This design was run with a modified .lib file in place of the original IHP SG13G2 PDK's. Gate delays, capacitances and power were changed (see the excerpt below), so these are not the results of the original IHP SG13G2. The PDK's .lef, .gds and wire RC files are unchanged.

**src/rtl/mem_access_ctrl_if.sv**
```systemverilog
// Bundle between the EX/MEM latch, the data cache and the memory-stage request controller.
// Latency: none, wires only.
// Backpressure: mem_stall freezes the upstream latches until dhit. Optional MEM_STATS_EN adds counter outputs.
interface mem_access_ctrl_if #(
    parameter int ADDR_W = 32,
    parameter int DATA_W = 32
);
    // EX/MEM latch side
    logic              dREN_i;
    logic              dWEN_i;
    logic [ADDR_W-1:0] addr_i;
    logic [DATA_W-1:0] store_i;
    logic              halt_i;
    // data cache side
    logic              dhit;
    logic [DATA_W-1:0] dmemload;
    logic              dmemREN;
    logic              dmemWEN;
    logic [ADDR_W-1:0] dmemaddr;
    logic [DATA_W-1:0] dmemstore;
    // pipeline control and status
    logic              mem_stall;
    logic [DATA_W-1:0] load_o;
    logic              ld_valid;
    logic              halt_o;
    logic              err_misalign;
    logic              err_timeout;
`ifdef MEM_STATS_EN
    logic [31:0]       stat_loads;
    logic [31:0]       stat_stores;
    logic [31:0]       stat_wait;
`endif

    // Pipeline/cache environment view
    modport master (
        output dREN_i, dWEN_i, addr_i, store_i, halt_i, dhit, dmemload,
        input  dmemREN, dmemWEN, dmemaddr, dmemstore, mem_stall,
               load_o, ld_valid, halt_o, err_misalign, err_timeout
`ifdef MEM_STATS_EN
        , input stat_loads, stat_stores, stat_wait
`endif
    );

    // Controller view
    modport slave (
        input  dREN_i, dWEN_i, addr_i, store_i, halt_i, dhit, dmemload,
        output dmemREN, dmemWEN, dmemaddr, dmemstore, mem_stall,
               load_o, ld_valid, halt_o, err_misalign, err_timeout
`ifdef MEM_STATS_EN
        , output stat_loads, stat_stores, stat_wait
`endif
    );
endinterface

```
**src/rtl/mem_access_ctrl.sv**
```systemverilog
// Memory-stage request controller: holds a cache request from the EX/MEM latch until dhit and captures load data.
// Latency: request is combinational from the latch; load_o/ld_valid update on the dhit edge (0 wait cycles if dhit in the issue cycle).
// Backpressure: mem_stall = req & ~dhit freezes upstream; DONE guard suppresses re-issue. Optional MEM_STATS_EN adds access counters.
module mem_access_ctrl #(
    parameter int ADDR_W   = 32,
    parameter int DATA_W   = 32,
    parameter int WAIT_MAX = 255
) (
    input  logic           CLK,
    input  logic           RST,
    mem_access_ctrl_if.slave bus
);
    localparam int              CNT_W   = $clog2(WAIT_MAX + 1);
    localparam logic [CNT_W-1:0] CNT_MAX = CNT_W'(WAIT_MAX);

    typedef enum logic [1:0] {
        ST_IDLE = 2'd0,
        ST_WAIT = 2'd1,
        ST_DONE = 2'd2
    } state_t;

    state_t             state;
    state_t             state_nxt;
    logic [CNT_W-1:0]   wait_cnt;
    logic [CNT_W-1:0]   wait_cnt_inc;
    logic [DATA_W-1:0]  load_q;
    logic               ld_valid_q;
    logic               halt_q;
    logic               misalign_q;
    logic               timeout_q;

    logic               access;
    logic               misalign;
    logic               req;
    logic               hit;
    logic               rd_hit;
    logic               wr_hit;
    logic               wait_cyc;

    // Request qualification. Reset is folded in so an in-flight request
    // disappears the moment RST rises, not at the next edge.
    assign access   = bus.dREN_i | bus.dWEN_i;
    assign misalign = bus.addr_i[1:0] != 2'b00;
    assign req      = access & ~misalign & (state != ST_DONE) & ~RST;
    assign hit      = req & bus.dhit;
    assign rd_hit   = hit & ~bus.dWEN_i;
    assign wr_hit   = hit & bus.dWEN_i;
    assign wait_cyc = req & ~bus.dhit;

    // Cache request straight from the latched inputs; writes win over reads
    assign bus.dmemWEN   = req & bus.dWEN_i;
    assign bus.dmemREN   = req & bus.dREN_i & ~bus.dWEN_i;
    assign bus.dmemaddr  = bus.addr_i;
    assign bus.dmemstore = bus.store_i;
    assign bus.mem_stall = wait_cyc;

    assign bus.load_o       = load_q;
    assign bus.ld_valid     = ld_valid_q;
    assign bus.halt_o       = halt_q;
    assign bus.err_misalign = misalign_q;
    assign bus.err_timeout  = timeout_q;

    // Saturating increment of the wait counter
    assign wait_cnt_inc = (wait_cnt == CNT_MAX) ? wait_cnt : wait_cnt + CNT_W'(1);

    // State register
    always_ff @(posedge CLK or posedge RST) begin
        if (RST) begin
            state <= ST_IDLE;
        end else begin
            state <= state_nxt;
        end
    end

    // Next-state logic; DONE is a one-cycle guard while the EX/MEM latch clears
    always_comb begin
        state_nxt = state;
        case (state)
            ST_IDLE: begin
                if (req) begin
                    state_nxt = bus.dhit ? ST_DONE : ST_WAIT;
                end
            end
            ST_WAIT: begin
                if (hit) begin
                    state_nxt = ST_DONE;
                end else if (!req) begin
                    // Upstream withdrew the access; nothing left to wait for
                    state_nxt = ST_IDLE;
                end
            end
            ST_DONE: begin
                state_nxt = ST_IDLE;
            end
            default: begin
                state_nxt = ST_IDLE;
            end
        endcase
    end

    // Wait counter: counts every stalled cycle of an access, cleared once it retires
    always_ff @(posedge CLK or posedge RST) begin
        if (RST) begin
            wait_cnt <= '0;
        end else if (state == ST_DONE || (state == ST_WAIT && !req)) begin
            wait_cnt <= '0;
        end else if (wait_cyc) begin
            wait_cnt <= wait_cnt_inc;
        end
    end

    // Load capture and its one-cycle valid pulse
    always_ff @(posedge CLK or posedge RST) begin
        if (RST) begin
            load_q     <= '0;
            ld_valid_q <= 1'b0;
        end else begin
            ld_valid_q <= rd_hit;
            if (rd_hit) begin
                load_q <= bus.dmemload;
            end
        end
    end

    // Sticky status flags; halt only once nothing is outstanding
    always_ff @(posedge CLK or posedge RST) begin
        if (RST) begin
            halt_q     <= 1'b0;
            misalign_q <= 1'b0;
            timeout_q  <= 1'b0;
        end else begin
            if (bus.halt_i && state == ST_IDLE && !req) begin
                halt_q <= 1'b1;
            end
            if (access && misalign) begin
                misalign_q <= 1'b1;
            end
            if (wait_cyc && wait_cnt_inc == CNT_MAX) begin
                timeout_q <= 1'b1;
            end
        end
    end

`ifdef MEM_STATS_EN
    logic [31:0] stat_loads_q;
    logic [31:0] stat_stores_q;
    logic [31:0] stat_wait_q;

    assign bus.stat_loads  = stat_loads_q;
    assign bus.stat_stores = stat_stores_q;
    assign bus.stat_wait   = stat_wait_q;

    // Free-running access statistics, frozen once the core has halted
    always_ff @(posedge CLK or posedge RST) begin
        if (RST) begin
            stat_loads_q  <= '0;
            stat_stores_q <= '0;
            stat_wait_q   <= '0;
        end else if (!halt_q) begin
            if (rd_hit) begin
                stat_loads_q <= stat_loads_q + 32'd1;
            end
            if (wr_hit) begin
                stat_stores_q <= stat_stores_q + 32'd1;
            end
            if (wait_cyc) begin
                stat_wait_q <= stat_wait_q + 32'd1;
            end
        end
    end
`else
    // Write completions only feed the statistics counters
    logic unused_wr_hit;
    assign unused_wr_hit = wr_hit;
`endif

endmodule

```
**src/flat_wrapper.sv**
```systemverilog
// flat-port wrapper written by rule: the top's interface ports become plain ports
module mem_access_ctrl_flat 
#(
    parameter int ADDR_W   = 32,
    parameter int DATA_W   = 32,
    parameter int WAIT_MAX = 255
)
  (CLK, RST, bus_dREN_i, bus_dWEN_i, bus_addr_i, bus_store_i, bus_halt_i, bus_dhit, bus_dmemload, bus_dmemREN, bus_dmemWEN, bus_dmemaddr, bus_dmemstore, bus_mem_stall, bus_load_o, bus_ld_valid, bus_halt_o, bus_err_misalign, bus_err_timeout);
  mem_access_ctrl_if #(.ADDR_W(ADDR_W), .DATA_W(DATA_W)) bus_i ();
  input  logic CLK;
  input  logic RST;
  input wire logic [$bits(bus_i.dREN_i)-1:0] bus_dREN_i;
  input wire logic [$bits(bus_i.dWEN_i)-1:0] bus_dWEN_i;
  input wire logic [$bits(bus_i.addr_i)-1:0] bus_addr_i;
  input wire logic [$bits(bus_i.store_i)-1:0] bus_store_i;
  input wire logic [$bits(bus_i.halt_i)-1:0] bus_halt_i;
  input wire logic [$bits(bus_i.dhit)-1:0] bus_dhit;
  input wire logic [$bits(bus_i.dmemload)-1:0] bus_dmemload;
  output wire logic [$bits(bus_i.dmemREN)-1:0] bus_dmemREN;
  output wire logic [$bits(bus_i.dmemWEN)-1:0] bus_dmemWEN;
  output wire logic [$bits(bus_i.dmemaddr)-1:0] bus_dmemaddr;
  output wire logic [$bits(bus_i.dmemstore)-1:0] bus_dmemstore;
  output wire logic [$bits(bus_i.mem_stall)-1:0] bus_mem_stall;
  output wire logic [$bits(bus_i.load_o)-1:0] bus_load_o;
  output wire logic [$bits(bus_i.ld_valid)-1:0] bus_ld_valid;
  output wire logic [$bits(bus_i.halt_o)-1:0] bus_halt_o;
  output wire logic [$bits(bus_i.err_misalign)-1:0] bus_err_misalign;
  output wire logic [$bits(bus_i.err_timeout)-1:0] bus_err_timeout;
  assign bus_i.dREN_i = bus_dREN_i;
  assign bus_i.dWEN_i = bus_dWEN_i;
  assign bus_i.addr_i = bus_addr_i;
  assign bus_i.store_i = bus_store_i;
  assign bus_i.halt_i = bus_halt_i;
  assign bus_i.dhit = bus_dhit;
  assign bus_i.dmemload = bus_dmemload;
  assign bus_dmemREN = bus_i.dmemREN;
  assign bus_dmemWEN = bus_i.dmemWEN;
  assign bus_dmemaddr = bus_i.dmemaddr;
  assign bus_dmemstore = bus_i.dmemstore;
  assign bus_mem_stall = bus_i.mem_stall;
  assign bus_load_o = bus_i.load_o;
  assign bus_ld_valid = bus_i.ld_valid;
  assign bus_halt_o = bus_i.halt_o;
  assign bus_err_misalign = bus_i.err_misalign;
  assign bus_err_timeout = bus_i.err_timeout;
  mem_access_ctrl #(.ADDR_W(ADDR_W), .DATA_W(DATA_W), .WAIT_MAX(WAIT_MAX)) u_core (.CLK(CLK), .RST(RST), .bus(bus_i));
endmodule
```
**config.mk**
```make
export PLATFORM = ihp-sg13g2
export DESIGN_NAME = mem_access_ctrl_flat
export DESIGN_NICKNAME = d
export VERILOG_FILES = /design/src/rtl/mem_access_ctrl_if.sv /design/src/rtl/mem_access_ctrl.sv /design/src/flat_wrapper.sv
export SDC_FILE = /design/constraint.sdc
export NUM_CORES = 1
export LEC_CHECK = 0
export BUFFER_PORTS_ARGS = -buffer_cell sg13g2_buf_4
export CAP_MARGIN = 20
export CORE_AREA = 24 24 166 99
export DETAILED_ROUTE_END_ITERATION = 8
export DIE_AREA = 0 0 190 123
export LIB_FILES = /design/modified/sg13g2_stdcell_typ_1p20V_25C.lib
export PLACE_DENSITY = 0.8
export SETUP_SLACK_MARGIN = 0.05
export SKIP_CTS_REPAIR_TIMING = 1
export SLEW_MARGIN = 20
export SYNTH_ARGS = -nofsm -noshare
export SYNTH_HDL_FRONTEND = slang
export SYNTH_SLANG_ARGS = --single-unit
```
**constraint.sdc**
```tcl
create_clock -name CLK -period 1.1 [get_ports CLK]
set_clock_uncertainty 0.1 [all_clocks]
set_input_delay 0 -clock CLK [delete_from_list [all_inputs] [get_ports CLK]]
set_output_delay 0 -clock CLK [all_outputs]
set_load 0.05 [all_outputs]
```
**ihp-sg13g2_excerpts/config.mk**
```make
# Excerpt of ihp-sg13g2/config.mk
# A value set with ?= is a default, which the design's own settings replace.
export DONT_USE_CELLS += \
sg13g2_lgcp_1 \
sg13g2_sighold \
sg13g2_slgcp_1 \
sg13g2_dfrbp_2
export IO_PLACER_V ?= Metal2
export IO_PLACER_H ?= Metal3
export MIN_ROUTING_LAYER    ?= Metal2
export MAX_ROUTING_LAYER    ?= Metal5
```
**ihp-sg13g2_excerpts/tech.lef**
```lef
# Excerpt of ihp-sg13g2/lef/sg13g2_tech.lef
LAYER Metal2
  TYPE ROUTING ;
  DIRECTION VERTICAL ;
  PITCH 0.48 ;
  WIDTH 0.20 ;
END Metal2
LAYER Metal3
  TYPE ROUTING ;
  DIRECTION HORIZONTAL ;
  PITCH 0.42 ;
  WIDTH 0.20 ;
END Metal3
LAYER Metal4
  TYPE ROUTING ;
  DIRECTION VERTICAL ;
  PITCH 0.48 ;
  WIDTH 0.20 ;
END Metal4
LAYER Metal5
  TYPE ROUTING ;
  DIRECTION HORIZONTAL ;
  PITCH 0.42 ;
  WIDTH 0.20 ;
END Metal5
# Excerpt of ihp-sg13g2/lef/sg13g2_stdcell.lef
SITE CoreSite
  CLASS CORE ;
  SIZE 0.48 BY 3.78 ;
END CoreSite
```
**ihp-sg13g2_excerpts/setRC.tcl**
```tcl
# Excerpt of ihp-sg13g2/setRC.tcl
# Resistance in kohm and capacitance in pF, per um of wire. Final timing uses extracted values instead.
set_layer_rc -layer Metal2 -resistance 2.53519E-03 -capacitance 1.69121E-04
set_layer_rc -layer Metal3 -resistance 1.54329E-03 -capacitance 1.82832E-04
set_layer_rc -layer Metal4 -resistance 6.31424E-04 -capacitance 1.66454E-04
set_layer_rc -layer Metal5 -resistance 6.84051E-04 -capacitance 8.57431E-05
set_wire_rc -signal -resistance 2.07259E-03 -capacitance 1.73072E-04
set_wire_rc -clock -resistance 2.48603E-03 -capacitance 1.44812E-04
```
**ihp-sg13g2_excerpts/modified/cells.lib**
```liberty
/* modified .lib (not the original values) */
/* An excerpt, not the whole library; the values are the modified ones that the flow read. Cells:
   for some kinds of gate, the type with the most instances after synthesis of run 1. Some cells of
   the worst setup path after synthesis of run 1 are included. Some of that path's arcs have their
   delay table, with only the index points near the path's slews and loads. Where several tables fit
   an arc's edges, the slowest sets its delay; tables that set no delay on this path are left out.
   Further tables are examples, with their first few index points only. Everything else is left out.
   */
/* /design/modified/sg13g2_stdcell_typ_1p20V_25C.lib (modified) */
library (sg13g2_stdcell_typ_1p20V_25C) {
  delay_model : table_lookup;
  capacitive_load_unit (1,pf);
  leakage_power_unit : "1pW";
  time_unit : "1ns";
  voltage_unit : "1V";
  input_threshold_pct_fall : 50;
  input_threshold_pct_rise : 50;
  nom_voltage : 1.2;
  output_threshold_pct_fall : 50;
  output_threshold_pct_rise : 50;
  slew_lower_threshold_pct_fall : 20;
  slew_lower_threshold_pct_rise : 20;
  slew_upper_threshold_pct_fall : 80;
  slew_upper_threshold_pct_rise : 80;
  power_lut_template (POWER_7x7ds1) {
    variable_1 : input_transition_time;
    variable_2 : total_output_net_capacitance;
  }
  lu_table_template (TIMING_DELAY_7x7ds1) {
    variable_1 : input_net_transition;
    variable_2 : total_output_net_capacitance;
  }
  power_lut_template (passive_POWER_7x1ds1) {
    variable_1 : input_transition_time;
  }
  cell (sg13g2_a21oi_1) {
    area : 9.072;
    cell_leakage_power : 89.2921;
    pin (Y) {
      direction : "output";
      function : "!((A1*A2)+B1)";
      timing () {
        related_pin : "A2";
        timing_sense : negative_unate;
        timing_type : combinational;
        cell_rise (TIMING_DELAY_7x7ds1) {
          index_1 ("0.0186, 0.0966");
          index_2 ("0.001, 0.0234");
          values ( \
            "0.036264, 0.123058", \
            "0.0548622, 0.14496" \
          );
        }
      }
    }
    pin (A1) {
      direction : "input";
      capacitance : 0.00319476;
    }
    pin (A2) {
      direction : "input";
      capacitance : 0.00323246;
    }
    pin (B1) {
      direction : "input";
      capacitance : 0.00305099;
    }
  }
  cell (sg13g2_and2_1) {
    area : 9.072;
    cell_leakage_power : 143.114;
    pin (X) {
      direction : "output";
      function : "(A*B)";
      timing () {
        related_pin : "A";
        timing_sense : positive_unate;
        timing_type : combinational;
        cell_rise (TIMING_DELAY_7x7ds1) {
          index_1 ("0.0186, 0.0966, 0.174");
          index_2 ("0.001, 0.0234, 0.039");
          values ( \
            "0.051712, 0.105364, 0.139452", \
            "0.07682, 0.131231, 0.16526", \
            "0.0932966, 0.148352, 0.182557" \
          );
        }
      }
    }
    pin (A) {
      direction : "input";
      capacitance : 0.00264426;
    }
    pin (B) {
      direction : "input";
      capacitance : 0.00263756;
    }
  }
  cell (sg13g2_buf_1) {
    area : 7.2576;
    cell_leakage_power : 62.8807;
    pin (X) {
      direction : "output";
      function : "A";
      internal_power () {
        related_pin : "A";
        rise_power (POWER_7x7ds1) {
          index_1 ("0.0186, 0.0966, 0.174");
          index_2 ("0.001, 0.0234");
          values ( \
            "0.00560013, 0.00600193", \
            "0.00533419, 0.00566353", \
            "0.00537142, 0.00561302" \
          );
        }
      }
    }
    pin (A) {
      direction : "input";
      capacitance : 0.00174281;
    }
  }
  cell (sg13g2_buf_2) {
    area : 9.072;
    pin (X) {
      direction : "output";
      function : "A";
      timing () {
        related_pin : "A";
        timing_sense : positive_unate;
        timing_type : combinational;
        cell_rise (TIMING_DELAY_7x7ds1) {
          index_1 ("0.0966, 0.174, 0.3294");
          index_2 ("0.078, 0.1296");
          values ( \
            "0.112558, 0.151384", \
            "0.126475, 0.16535", \
            "0.147306, 0.185954" \
          );
        }
      }
    }
    pin (A) {
      direction : "input";
      capacitance : 0.00201683;
    }
  }
  cell (sg13g2_dfrbpq_1) {
    area : 48.9888;
    cell_leakage_power : 362.466;
    pin (Q) {
      direction : "output";
      function : "IQ";
      timing () {
        related_pin : "CLK";
        timing_sense : non_unate;
        timing_type : rising_edge;
        cell_fall (TIMING_DELAY_7x7ds1) {
          index_1 ("0.0186, 0.0966");
          index_2 ("0.001, 0.0234, 0.039");
          values ( \
            "0.111085, 0.150565, 0.175486", \
            "0.138164, 0.177734, 0.202754" \
          );
        }
      }
    }
    pin (CLK) {
      direction : "input";
      capacitance : 0.0025758;
      internal_power () {
        rise_power (passive_POWER_7x1ds1) {
          index_1 ("0.0186, 0.0966");
          values ( \
            "0.0111573, 0.0107671" \
          );
        }
      }
    }
    pin (D) {
      direction : "input";
      capacitance : 0.00132025;
    }
    pin (RESET_B) {
      direction : "input";
      capacitance : 0.00473059;
    }
    ff (IQ,IQN) {
      clear : "RESET_B'";
      clocked_on : "CLK";
      next_state : "D";
    }
  }
  cell (sg13g2_inv_1) {
    area : 5.4432;
    cell_leakage_power : 42.2121;
    pin (Y) {
      direction : "output";
      function : "!(A)";
      timing () {
        related_pin : "A";
        timing_sense : negative_unate;
        timing_type : combinational;
        cell_rise (TIMING_DELAY_7x7ds1) {
          index_1 ("0.0186, 0.0966, 0.174");
          index_2 ("0.001, 0.0234, 0.039");
          values ( \
            "0.0166574, 0.0687665, 0.103791", \
            "0.0322651, 0.103177, 0.139597", \
            "0.040062, 0.130434, 0.171102" \
          );
        }
      }
    }
    pin (A) {
      direction : "input";
      capacitance : 0.00272408;
    }
  }
  cell (sg13g2_mux2_1) {
    area : 18.144;
    cell_leakage_power : 209.388;
    pin (X) {
      direction : "output";
      function : "(!S*A0)+(S*A1)";
      timing () {
        related_pin : "A0";
        timing_sense : positive_unate;
        timing_type : combinational;
        cell_rise (TIMING_DELAY_7x7ds1) {
          index_1 ("0.0186, 0.0966");
          index_2 ("0.001, 0.0234, 0.039");
          values ( \
            "0.0653205, 0.123709, 0.160411", \
            "0.0946831, 0.153347, 0.190128" \
          );
        }
      }
      internal_power () {
        related_pin : "S";
        rise_power (POWER_7x7ds1) {
          index_1 ("0.0186, 0.0966");
          index_2 ("0.001, 0.0234");
          values ( \
            "0.00780602, 0.00813334", \
            "0.00772747, 0.00803819" \
          );
        }
      }
    }
    pin (A0) {
      direction : "input";
      capacitance : 0.00278055;
    }
    pin (A1) {
      direction : "input";
      capacitance : 0.00288461;
    }
    pin (S) {
      direction : "input";
      capacitance : 0.00505031;
    }
  }
  cell (sg13g2_nand3_1) {
    area : 9.072;
    cell_leakage_power : 53.1827;
    pin (Y) {
      direction : "output";
      function : "!(A*B*C)";
      timing () {
        related_pin : "A";
        timing_sense : negative_unate;
        timing_type : combinational;
        cell_rise (TIMING_DELAY_7x7ds1) {
          index_1 ("0.0186, 0.0966");
          index_2 ("0.001, 0.0234");
          values ( \
            "0.0181892, 0.0634649", \
            "0.0349989, 0.0939813" \
          );
        }
      }
    }
    pin (A) {
      direction : "input";
      capacitance : 0.0024478;
    }
    pin (B) {
      direction : "input";
      capacitance : 0.00255807;
    }
    pin (C) {
      direction : "input";
      capacitance : 0.00253229;
    }
  }
  cell (sg13g2_nor2b_1) {
    area : 9.072;
    cell_leakage_power : 125.048;
    pin (Y) {
      direction : "output";
      function : "!(A+!B_N)";
      timing () {
        related_pin : "B_N";
        timing_sense : positive_unate;
        timing_type : combinational;
        cell_fall (TIMING_DELAY_7x7ds1) {
          index_1 ("0.0186, 0.0966");
          index_2 ("0.001, 0.0234, 0.039");
          values ( \
            "0.0447858, 0.0858184, 0.112415", \
            "0.0701661, 0.112096, 0.138752" \
          );
        }
      }
    }
    pin (A) {
      direction : "input";
      capacitance : 0.00292348;
    }
    pin (B_N) {
      direction : "input";
      capacitance : 0.00226593;
    }
  }
  cell (sg13g2_o21ai_1) {
    area : 9.072;
    cell_leakage_power : 70.9184;
    pin (Y) {
      direction : "output";
      function : "!((A1+A2)*B1)";
      timing () {
        related_pin : "B1";
        timing_sense : negative_unate;
        timing_type : combinational;
        when : "(!A1 * A2)";
        cell_fall (TIMING_DELAY_7x7ds1) {
          index_1 ("0.0186, 0.0966");
          index_2 ("0.001, 0.0234, 0.039");
          values ( \
            "0.0219834, 0.0903031, 0.136573", \
            "0.0369495, 0.118732, 0.165698" \
          );
        }
      }
    }
    pin (A1) {
      direction : "input";
      capacitance : 0.00377614;
    }
    pin (A2) {
      direction : "input";
      capacitance : 0.00374147;
    }
    pin (B1) {
      direction : "input";
      capacitance : 0.00359479;
    }
  }
  cell (sg13g2_or3_1) {
    area : 12.7008;
    cell_leakage_power : 79.2499;
    pin (X) {
      direction : "output";
      function : "(A+B+C)";
      timing () {
        related_pin : "A";
        timing_sense : positive_unate;
        timing_type : combinational;
        cell_rise (TIMING_DELAY_7x7ds1) {
          index_1 ("0.0186, 0.0966, 0.174");
          index_2 ("0.001, 0.0234, 0.039");
          values ( \
            "0.0438984, 0.089894, 0.119617", \
            "0.0717006, 0.117964, 0.14766", \
            "0.0906025, 0.137609, 0.167279" \
          );
        }
      }
    }
    pin (A) {
      direction : "input";
      capacitance : 0.00215321;
    }
    pin (B) {
      direction : "input";
      capacitance : 0.00209793;
    }
    pin (C) {
      direction : "input";
      capacitance : 0.00199456;
    }
  }
}
```
The following results are with the modified .lib, not the original.
**Cells and area after synthesis of run 1, for the excerpt's cell types**

Instances and area:

| cell type | count | area of all instances (um^2) |
|---|---|---|
| buf_1 | 65 | 471.7 |
| dfrbpq_1 | 46 | 2,253.5 |
| mux2_1 | 32 | 580.6 |
| o21ai_1 | 10 | 90.7 |
| inv_1 | 8 | 43.5 |
| a21oi_1 | 7 | 63.5 |
| nand3_1 | 7 | 63.5 |
| nor2b_1 | 5 | 45.4 |
| or3_1 | 3 | 38.1 |
| and2_1 | 2 | 18.1 |
| buf_2 | 1 | 9.1 |
| types not in the excerpt (15) | 32 | 370.1 |
| total | 218 | 4,047.9 |

**Slew, load and delay along the worst setup path after synthesis of run 1**

OpenSTA, ideal clock, no wires.

- Kind: register -> register
- Clock arrival at the launching flip-flop: 0.0000 ns

Arc by arc:

| cell type | timing arc | transitions | slew at the input (ns) | fanout | output load (pF) | arc delay (ns) |
|---|---|---|---|---|---|---|
| dfrbpq_1 | CLK->Q | rise->fall | 0.0000 | 6 | 0.0164 | 0.1318 |
| nor2b_1 | B_N->Y | fall->fall | 0.0423 | 2 | 0.0110 | 0.0710 |
| nor4_2 | C->Y | fall->rise | 0.0365 | 7 | 0.0207 | 0.1637 |
| buf_2 | A->X | rise->rise | 0.1767 | 10 | 0.0798 | 0.1282 |
| o21ai_1 | B1->Y | rise->fall | 0.0925 | 1 | 0.0032 | 0.0441 |
| a21oi_1 | A2->Y | fall->rise | 0.0327 | 1 | 0.0013 | 0.0408 |

- Data arrival time: 0.5796 ns
- Data required time: 0.9150 ns
- Setup slack: 0.3354 ns

The following results are with the modified .lib, not the original.
==> results of run 1 <==
==> kinds of logic after synthesis <==
| family | after synthesis | synth area share |
|---|---|---|
| flip-flops | 46 | 0.557 |
| multiplexers | 32 | 0.143 |
| AND/OR/NAND/NOR | 43 | 0.106 |
| AO/OA/AOI/OAI | 19 | 0.0435 |
| buffers and inverters | 78 | 0.151 |
==> metrics by stage <==
| step | setup WS [ns] | instance area [um2] | cells |
|---|---|---|---|
| 3_5_place_dp | 0.185 | 4770 | 245 |
| 2_1_floorplan | 0.280 | 4050 | 218 |
| 5_1_grt | 0.0922 | 6590 | 354 |
| 6_report | 0.185 | 6590 | 354 |
| 4_1_cts | 0.177 | 4990 | 256 |
| 3_3_place_gp | 0.222 | 4770 | 245 |
==> final cells by class <==
type	instances	area (um2)	area share
repair buffers	195	2880	0.438
clock buffers	9	212	0.0322
flip-flops and latches	46	2250	0.342
inverters	8	43.5	0.00661
clock inverters	2	10.9	0.00165
multi-input cells	94	1180	0.180
==> state kept, by name, summed over array words and instances, names as in the netlist <==
signal,cells
u_core.bus.err_misalign,1
u_core.bus.err_timeout,1
u_core.bus.halt_o,1
u_core.bus.ld_valid,1
u_core.bus.load_o,32
u_core.state,2
u_core.wait_cnt,8
==> layout by cell type (no fill, tap or decap), types with 2 or more instances in the layout <==
master,n
nand3_1,7
nor2b_1,5
nand4_1,3
or3_1,3
inv_1,10
dlygate4sd3_1,98
dfrbpq_1,46
mux2_1,32
a21oi_1,7
and2_1,2
a22oi_1,2
nand2_1,3
buf_4,80
nor2_1,3
buf_8,9
or2_1,3
nor4_1,2
o21ai_1,10
buf_1,17
nand2b_1,6
==> tightest hold or removal path, delay by kind of cell <==
family | cells | cell delay, ns
AND/OR/NAND/NOR | 2 | 0.12
buffers and inverters | 1 | 0.04
==> metal layers <==
metal	share of wire	vias to the layer above	wire length, um
Metal4	0.0051	0	68
Metal3	0.42	19	5660
Metal1	-	978	-
Metal5	0	-	0
Metal2	0.57	919	7720
==> worst min-delay path by stage <==
stage	from	endpoint	slack [ns]
2_1_floorplan	bus_dhit	u_core.state[1]	-0.03
3_3_place_gp	bus_addr_i[12]	bus_dmemaddr[12]	-0.1
3_5_place_dp	bus_addr_i[12]	bus_dmemaddr[12]	-0.1
4_1_cts	bus_addr_i[12]	bus_dmemaddr[12]	-0.1
5_1_grt	bus_addr_i[1]	u_core.state[1]	0.007
6_report	bus_addr_i[1]	u_core.state[1]	0.004
==> cells in the mapped netlist (all sizes together) (2+ instances only) <==
cell    instances
mux2           32
a22oi           2
buf            70
dfrbpq         46
or2             3
nand4           3
nand2           3
and2            2
nand2b          6
nor2b           5
inv             8
o21ai          10
or3             3
nand3           7
nor3            2
nor2            4
a21oi           7
nor4            3
==> where the power goes <==
group          switching (uW)  total (uW)  internal, uW
Sequential                104        2760          2660
Clock                     363         960           597
Combinational             885        1510           629
Total                    1350        5240          3890
==> impl_metrics.json, run 1 <==
{
  "drv_fanout": 0,
  "io_buffers": 80,
  "netlist.area_leader.share": 0.557,
  "clk_pin_slew_ns": 0.01,
  "grt_pass1_vias": 1703,
  "grt_max_degree": 9,
  "total_power_uw": 5240,
  "synth-warning-count": 1,
  "status": "complete, no violations",
  "cts_buffer_depth": 2,
  "p_per_area_mw_per_mm2": 795,
  "cts-buffers-inserted": 9,
  "dp_hpwl_um": 7280,
  "coreArea_mm2": 0.0102,
  "holdPathStages": 3,
  "synth-seq-area-share": 0.557,
  "p_leak_uw": 0.266,
  "viasPerCell": 5.41,
  "fill_cells": 471,
  "metal2_usage": 0.0906,
  "ys_top_cells_by_area": "dfrbpq_1, mux2_1, buf_1",
  "cp.depth": 5,
  "crit_family": "simple AND/OR/NAND/NOR gates",
  "syn_nets": 320,
  "hold_viol_final": 0,
  "wl_per_cell_um": 38.0,
  "rsz0062_at_grt": "no",
  "gp_congestion": 0.596,
  "relSlewSlack": 0.893,
  "irDropWorstVdd_mv": 24.9,
  "synth_ff_type": "dfrbpq_1",
  "htree_levels": 3,
  "r2r-start": "u_core.state[1]",
  "path_cells": "nor2b_1 > nor3_2 > nand3b_1 > buf_1 > mux2_1",
  "track_usage": 0.0496,
  "drc_errors": 0,
  "grt_pass1_wl_um": 12600,
  "synth_cell_type_count": 26,
  "critical_path_buf_inv_count": 1,
  "synth_area_leader_cell": "dfrbpq_1",
  "die_y_um": 123,
  "endpoint": "u_core.bus.load_o[8]",
  "cp.required_ns": 0.99,
  "dr.pass1.iters": 4,
  "cp-startpoint": "u_core.state[1]",
  "first_iter_violations": 94,
  "clk_latency_ns": 0.08,
  "cts_tree": "built",
  "dieArea_mm2": 0.0234,
  "grt_use_metal3": 0.105,
  "period_share": 0.832,
  "path_class": "flip-flop to flip-flop",
  "die_w_um": 190,
  "syn2layout_area_growth_pct": 62.8,
  "arrival_ns": 0.81,
  "slowest_stage": "nand3b_1",
  "syn_area_mm2": 0.00405,
  "tns_ns": 0,
  "finalSetupViolations": 0,
  "grt-ovfl-total": 0,
  "antenna_found_initial": 0,
  "nets": 456,
  "wirelength_um": 13400,
  "synth-seq-cells": 46,
  "antenna_cells": 0,
  "cp_max_fo": 8,
  "num_vias": 1916,
  "cts.sinks": 46,
  "row_count": 19,
  "initial_core_util": 0.398,
  "tightest_slew_ns": 0.269,
  "utilization": 0.648,
  "critPathLaunchType": "flip-flop",
  "metal4_usage": 0.000377,
  "max_cap_violations": 0,
  "holdWs_ns": 0.00361,
  "layout_min_cycle_time_ns": 0.915,
  "r2r_cells": 5,
  "regToRegEndpoint": "u_core.bus.load_o[8]",
  "endpoint_kind": "flip-flop",
  "n_tap_cell": 0,
  "cts_root_buf": "buf_8",
  "worst_hold_path_type": "input port to flip-flop",
  "syn_avg_cell_area_um2": 18.6,
  "max_stage_delay_ns": 0.17,
  "final_max_slew_viol_count": 0,
  "drive_gt1_frac": 0.260,
  "reg2reg_slack_ns": 0.19,
  "top_usage_layer": "Metal3",
  "ios": 205,
  "fmax_mhz": 1090,
  "antenna_left": 0,
  "postSynthCellCount": 218
}
Note: power is estimated with default switching activity, not from simulation.
==> run 2, diff against run 1 <==
- clock period: 1.1 -> 0.92 ns (I/O delays scaled with it)
The following results are with the modified .lib, not the original.
==> run 2 against run 1 <==
Compared with the run above:
- count of clock-buffer cells in the layout unchanged
- clock power increased by 21%
- non-clock buffer count is 2 higher
- flip-flop and latch count stayed put
- wire length rose by 3.0%
- worst setup slack lost 0.079 ns
==> impl_metrics.json, run 2 (synthesis results as in run 1) <==
{
  "initial_core_util": 0.398,
  "grt_use_metal3": 0.107,
  "grt_max_degree": 9,
  "cts-buffers-inserted": 9,
  "viasPerCell": 5.46,
  "final_common_cell": "dlygate4sd3_1",
  "fmax_mhz": 1230,
  "layout_min_cycle_time_ns": 0.814,
  "htree_levels": 3,
  "p_leak_uw": 0.266,
  "hold_viol_final": 0,
  "path_class": "flip-flop to flip-flop",
  "dieArea_mm2": 0.0234,
  "status": "complete, no violations",
  "coreArea_mm2": 0.0102,
  "drc_errors": 0,
  "io_buffers": 80,
  "ios": 205,
  "wirelength_um": 13800,
  "metal2_usage": 0.0882,
  "num_vias": 1943,
  "gp_congestion": 0.598,
  "n_tap_cell": 0,
  "final_cell_mix": "dlygate4sd3_1, buf_4, dfrbpq_1",
  "fin_area_mm2": 0.00661,
  "cts.sinks": 46,
  "die_w_um": 190,
  "antenna_found_initial": 0,
  "cts_tree": "built",
  "worst_hold_path_type": "input port to flip-flop",
  "grt_pass1_vias": 1729,
  "clk_pin_slew_ns": 0.01,
  "cp_max_fo": 7,
  "track_usage": 0.0495,
  "wl_per_cell_um": 38.9,
  "dr.pass1.iters": 4,
  "final_max_slew_viol_count": 0,
  "row_count": 19,
  "dpl_cell_area_mm2": 0.00478,
  "period_share": 0.885,
  "syn2layout_area_growth_pct": 63.4,
  "cts_buffer_depth": 2,
  "die_y_um": 123,
  "finalSetupViolations": 0,
  "rsz0062_at_grt": "no",
  "antenna_left": 0,
  "max_cap_violations": 0,
  "relSlewSlack": 0.921,
  "antenna_cells": 0,
  "drive_gt1_frac": 0.270,
  "grt-ovfl-total": 0,
  "first_iter_violations": 95,
  "clk_latency_ns": 0.08,
  "nets": 458,
  "largest_register_ffs": 32,
  "dp_hpwl_um": 7130,
  "critPathLaunchType": "flip-flop",
  "arrival_ns": 0.71,
  "cts_root_buf": "buf_8",
  "endpoint_kind": "flip-flop",
  "tns_ns": 0,
  "tightest_slew_ns": 0.198,
  "drv_fanout": 0,
  "cp.required_ns": 0.81,
  "grt_pass1_wl_um": 12500,
  "top_usage_layer": "Metal3",
  "irDropWorstVdd_mv": 6.19,
  "metal4_usage": 0.000377,
  "p_per_area_mw_per_mm2": 952
}
[run 2: critical path, stage by stage (launching register included)]
cell and delay, ns:
dfrbpq_1 0.16, nor2b_2 0.11, nor3_2 0.04, nand3b_1 0.03, buf_2 0.05, buf_1 0.08
mux2_1 0.15
[run 2: path summary, 6_finish.rpt]
| path | start | to | slack, ns | cells past startpoint |
|---|---|---|---|---|
| max reg2reg | u_core.state[1] | u_core.bus.load_o[17] | 0.11 | 6 |
| max in group asynchronous | RST | u_core.bus.load_o[3] | 0.46 | 4 |
| min reg2reg | u_core.bus.err_timeout | u_core.bus.err_timeout | 0.09 | 1 |
| min in group asynchronous | RST | u_core.wait_cnt[1] | 0.03 | 2 |
| min | bus_addr_i[1] | u_core.state[1] | 0.002 | 3 |
| max | u_core.state[1] | u_core.bus.load_o[17] | 0.11 | 6 |
[run 2: area by class of cell]
cell class                 count  area, um2
timing repair buffer         197       2900
inverter                       8       43.5
clock inverter                 2       10.9
fill                         461       3560
multi-input combinational     94       1190
clock buffer                   9        212
sequential                    46       2250
[run 2: per-stage QoR]
step	std cells	worst slack [ns]	power, uW	utilization	hold slack, ns
floorplan	218	0.100	4310	-	-0.0341
global placement	247	0.0941	4620	0.470	-0.0998
detailed placement	247	0.0557	4630	0.470	-0.0998
CTS	258	0.0515	5820	0.492	-0.0998
global route	356	0.0578	6510	0.650	0.00437
finish	356	0.106	6300	0.650	0.00160
[run 2: where the power goes]
part	internal, uW	switching [uW]	total [uW]
registers	3180	133	3310
logic	754	1080	1830
clock network	714	441	1160
[run 2: layer usage]
layer | part of all wire | wire, um
Metal2 | 0.57 | 7880
Metal3 | 0.41 | 5660
Metal4 | 0.022 | 299
Metal5 | 0 | 0
==> run 3, diff against run 2 <==
- CORE_AREA: 24 24 166 99 -> 18 18 160 93
- DIE_AREA: 0 0 190 123 -> 0 0 178 111
The following results are with the modified .lib, not the original.
==> run 3 against run 2 <==
Compared with the run above:
- the run now ends with hold timing unresolved
- count of clock-buffer cells in the layout unchanged
- first-iteration DRC count is 12% higher
- clock power is essentially flat
- critical path type unchanged
- highest routed layer unchanged
==> impl_metrics.json, run 3 (synthesis results as in run 1) <==
{
  "htree_levels": 3,
  "max_stage_delay_ns": 0.15,
  "slowest_stage": "mux2_1",
  "cp_max_fo": 7,
  "row_count": 19,
  "irDropWorstVdd_mv": 6.63,
  "first_iter_violations": 106,
  "clk_latency_ns": 0.08,
  "wirelength_um": 12100,
  "regToRegEndpoint": "u_core.bus.load_o[17]",
  "nets": 457,
  "cts-buffers-inserted": 9,
  "cp.required_ns": 0.82,
  "r2r-start": "u_core.state[1]",
  "dr_wl_metal4_um": 99,
  "rsz0062_at_grt": "no",
  "final_max_slew_viol_count": 0,
  "metal3_length_um": 5230,
  "clkPwrFrac": 0.186,
  "grt_pass1_vias": 1750,
  "ios": 205,
  "finalSetupViolations": 0,
  "dp_hpwl_um": 6580,
  "critical_path_buf_inv_count": 2,
  "p_sw_uw": 1610,
  "dp_cells": 247,
  "die_y_um": 111,
  "tightest_slew_ns": 0.202,
  "fmax_mhz": 1250,
  "max_cap_violations": 0,
  "dr.pass1.iters": 4,
  "path_cells": "nor2b_1 > nor3_2 > nand3b_1 > buf_1 > buf_1 > mux2_1",
  "worst_hold_path_type": "input port to flip-flop",
  "layoutNonFillerInstCount": 355,
  "coreArea_mm2": 0.0102,
  "grt_max_degree": 9,
  "dieArea_mm2": 0.0198,
  "cts_buffer_depth": 2,
  "wirelength_metal2_um": 6820,
  "holdWs_ns": -0.00480,
  "final_cell_mix": "dlygate4sd3_1, buf_4, dfrbpq_1",
  "critPathLaunchType": "flip-flop",
  "period_share": 0.871,
  "io_buffers": 80,
  "hold_start": "bus_halt_i",
  "layout_min_cycle_time_ns": 0.802,
  "reg2reg_slack_ns": 0.12,
  "p_sw_frac": 0.258,
  "drc_errors": 0,
  "seqPwrFrac": 0.528,
  "grt-ovfl-total": 0,
  "crit_family": "simple AND/OR/NAND/NOR gates",
  "endpoint": "u_core.bus.load_o[17]",
  "p_int_uw": 4640,
  "antenna_cells": 0,
  "cp-startpoint": "u_core.state[1]",
  "violations": "hold timing",
  "track_usage": 0.0560,
  "die_w_um": 178,
  "p_per_area_mw_per_mm2": 949,
  "path_class": "flip-flop to flip-flop",
  "antenna_left": 0,
  "n_tap_cell": 0,
  "hold_viol_final": 2,
  "num_vias": 1892,
  "relSlewSlack": 0.919,
  "p_leak_uw": 0.264,
  "drv_fanout": 0,
  "status": "complete, but fails checks",
  "viasPerCell": 5.33,
  "arrival_ns": 0.70,
  "final_common_cell": "dlygate4sd3_1",
  "largest_register_ffs": 32,
  "cts_root_buf": "buf_8",
  "tns_ns": 0,
  "cp.depth": 6,
  "drive_gt1_frac": 0.262,
  "wl_per_cell_um": 34.2,
  "endpoint_kind": "flip-flop",
  "initial_core_util": 0.398,
  "grt_pass1_wl_um": 12000,
  "cts_tree": "built",
  "syn2layout_area_growth_pct": 62.8,
  "gp_congestion": 0.538,
  "cts.sinks": 46,
  "cp_common_cell": "buf_1",
  "antenna_found_initial": 0,
  "power_frac_comb": 0.287,
  "clk_pin_slew_ns": 0.01,
  "r2r_cells": 6
}
[run 3: cell types whose count changed in the layout (fill, tap and decap cells not counted)]
cell | before | now
buf_1 | 16 | 18
buf_2 | 3 | 1
dlygate4sd3_1 | 98 | 97
nor2b_1 | 4 | 5
nor2b_2 | 1 | 0
[run 3: worst reg2reg max path: cells and delay by family, from the launching register on]
kind                   cells  stage delay, ns
muxes                      1            0.15
DFF                        1            0.12
and+or+nand+nor            3            0.20
buffers and inverters      2            0.16
[run 3: through the flow]
step            util  instance area (um2)  total power [uW]  setup WS, ns
6_report       0.648                 6590              6260         0.118
5_1_grt        0.648                 6590              6450        0.0540
2_1_floorplan      -                 4050              4310         0.100
3_5_place_dp   0.470                 4780              4610        0.0936
3_3_place_gp   0.470                 4780              4600         0.110
4_1_cts        0.492                 5000              5790        0.0826
[run 3: cell type report]
cell class	count	area, um2
Fill cell	475	3580
Timing Repair Buffer	196	2880
Sequential cell	46	2250
Multi-Input combinational cell	94	1180
Clock buffer	9	212
Inverter	8	43.5
Clock inverter	2	10.9
[run 3: worst min path at each step]
stage,depth (start not counted),slack (ns),end
6_report,4,-0.005,u_core.bus.halt_o
3_5_place_dp,0,-0.1,bus_dmemaddr[12]
2_1_floorplan,2,-0.03,u_core.state[1]
5_1_grt,4,0.003,u_core.bus.halt_o
4_1_cts,0,-0.1,bus_dmemaddr[12]
3_3_place_gp,0,-0.1,bus_dmemaddr[12]
[run 3: power groups by stage]
| stage | Clock (uW) | Combinational (uW) | Sequential, uW |
|---|---|---|---|
| floorplan | 0 | 494 | 3820 |
| global placement | 0 | 1290 | 3310 |
| detailed placement | 0 | 1290 | 3310 |
| CTS | 1190 | 1300 | 3300 |
| global route | 1260 | 1860 | 3330 |
| finish | 1160 | 1790 | 3300 |
[run 3: per-layer routing]
layer | part of all wire | GRT usage | vias to the layer above
Metal1 | - | - | 978
Metal2 | 0.56 | 0.100 | 891
Metal3 | 0.43 | 0.119 | 23
Metal4 | 0.0082 | 0.00115 | 0
Metal5 | 0 | 0 | -
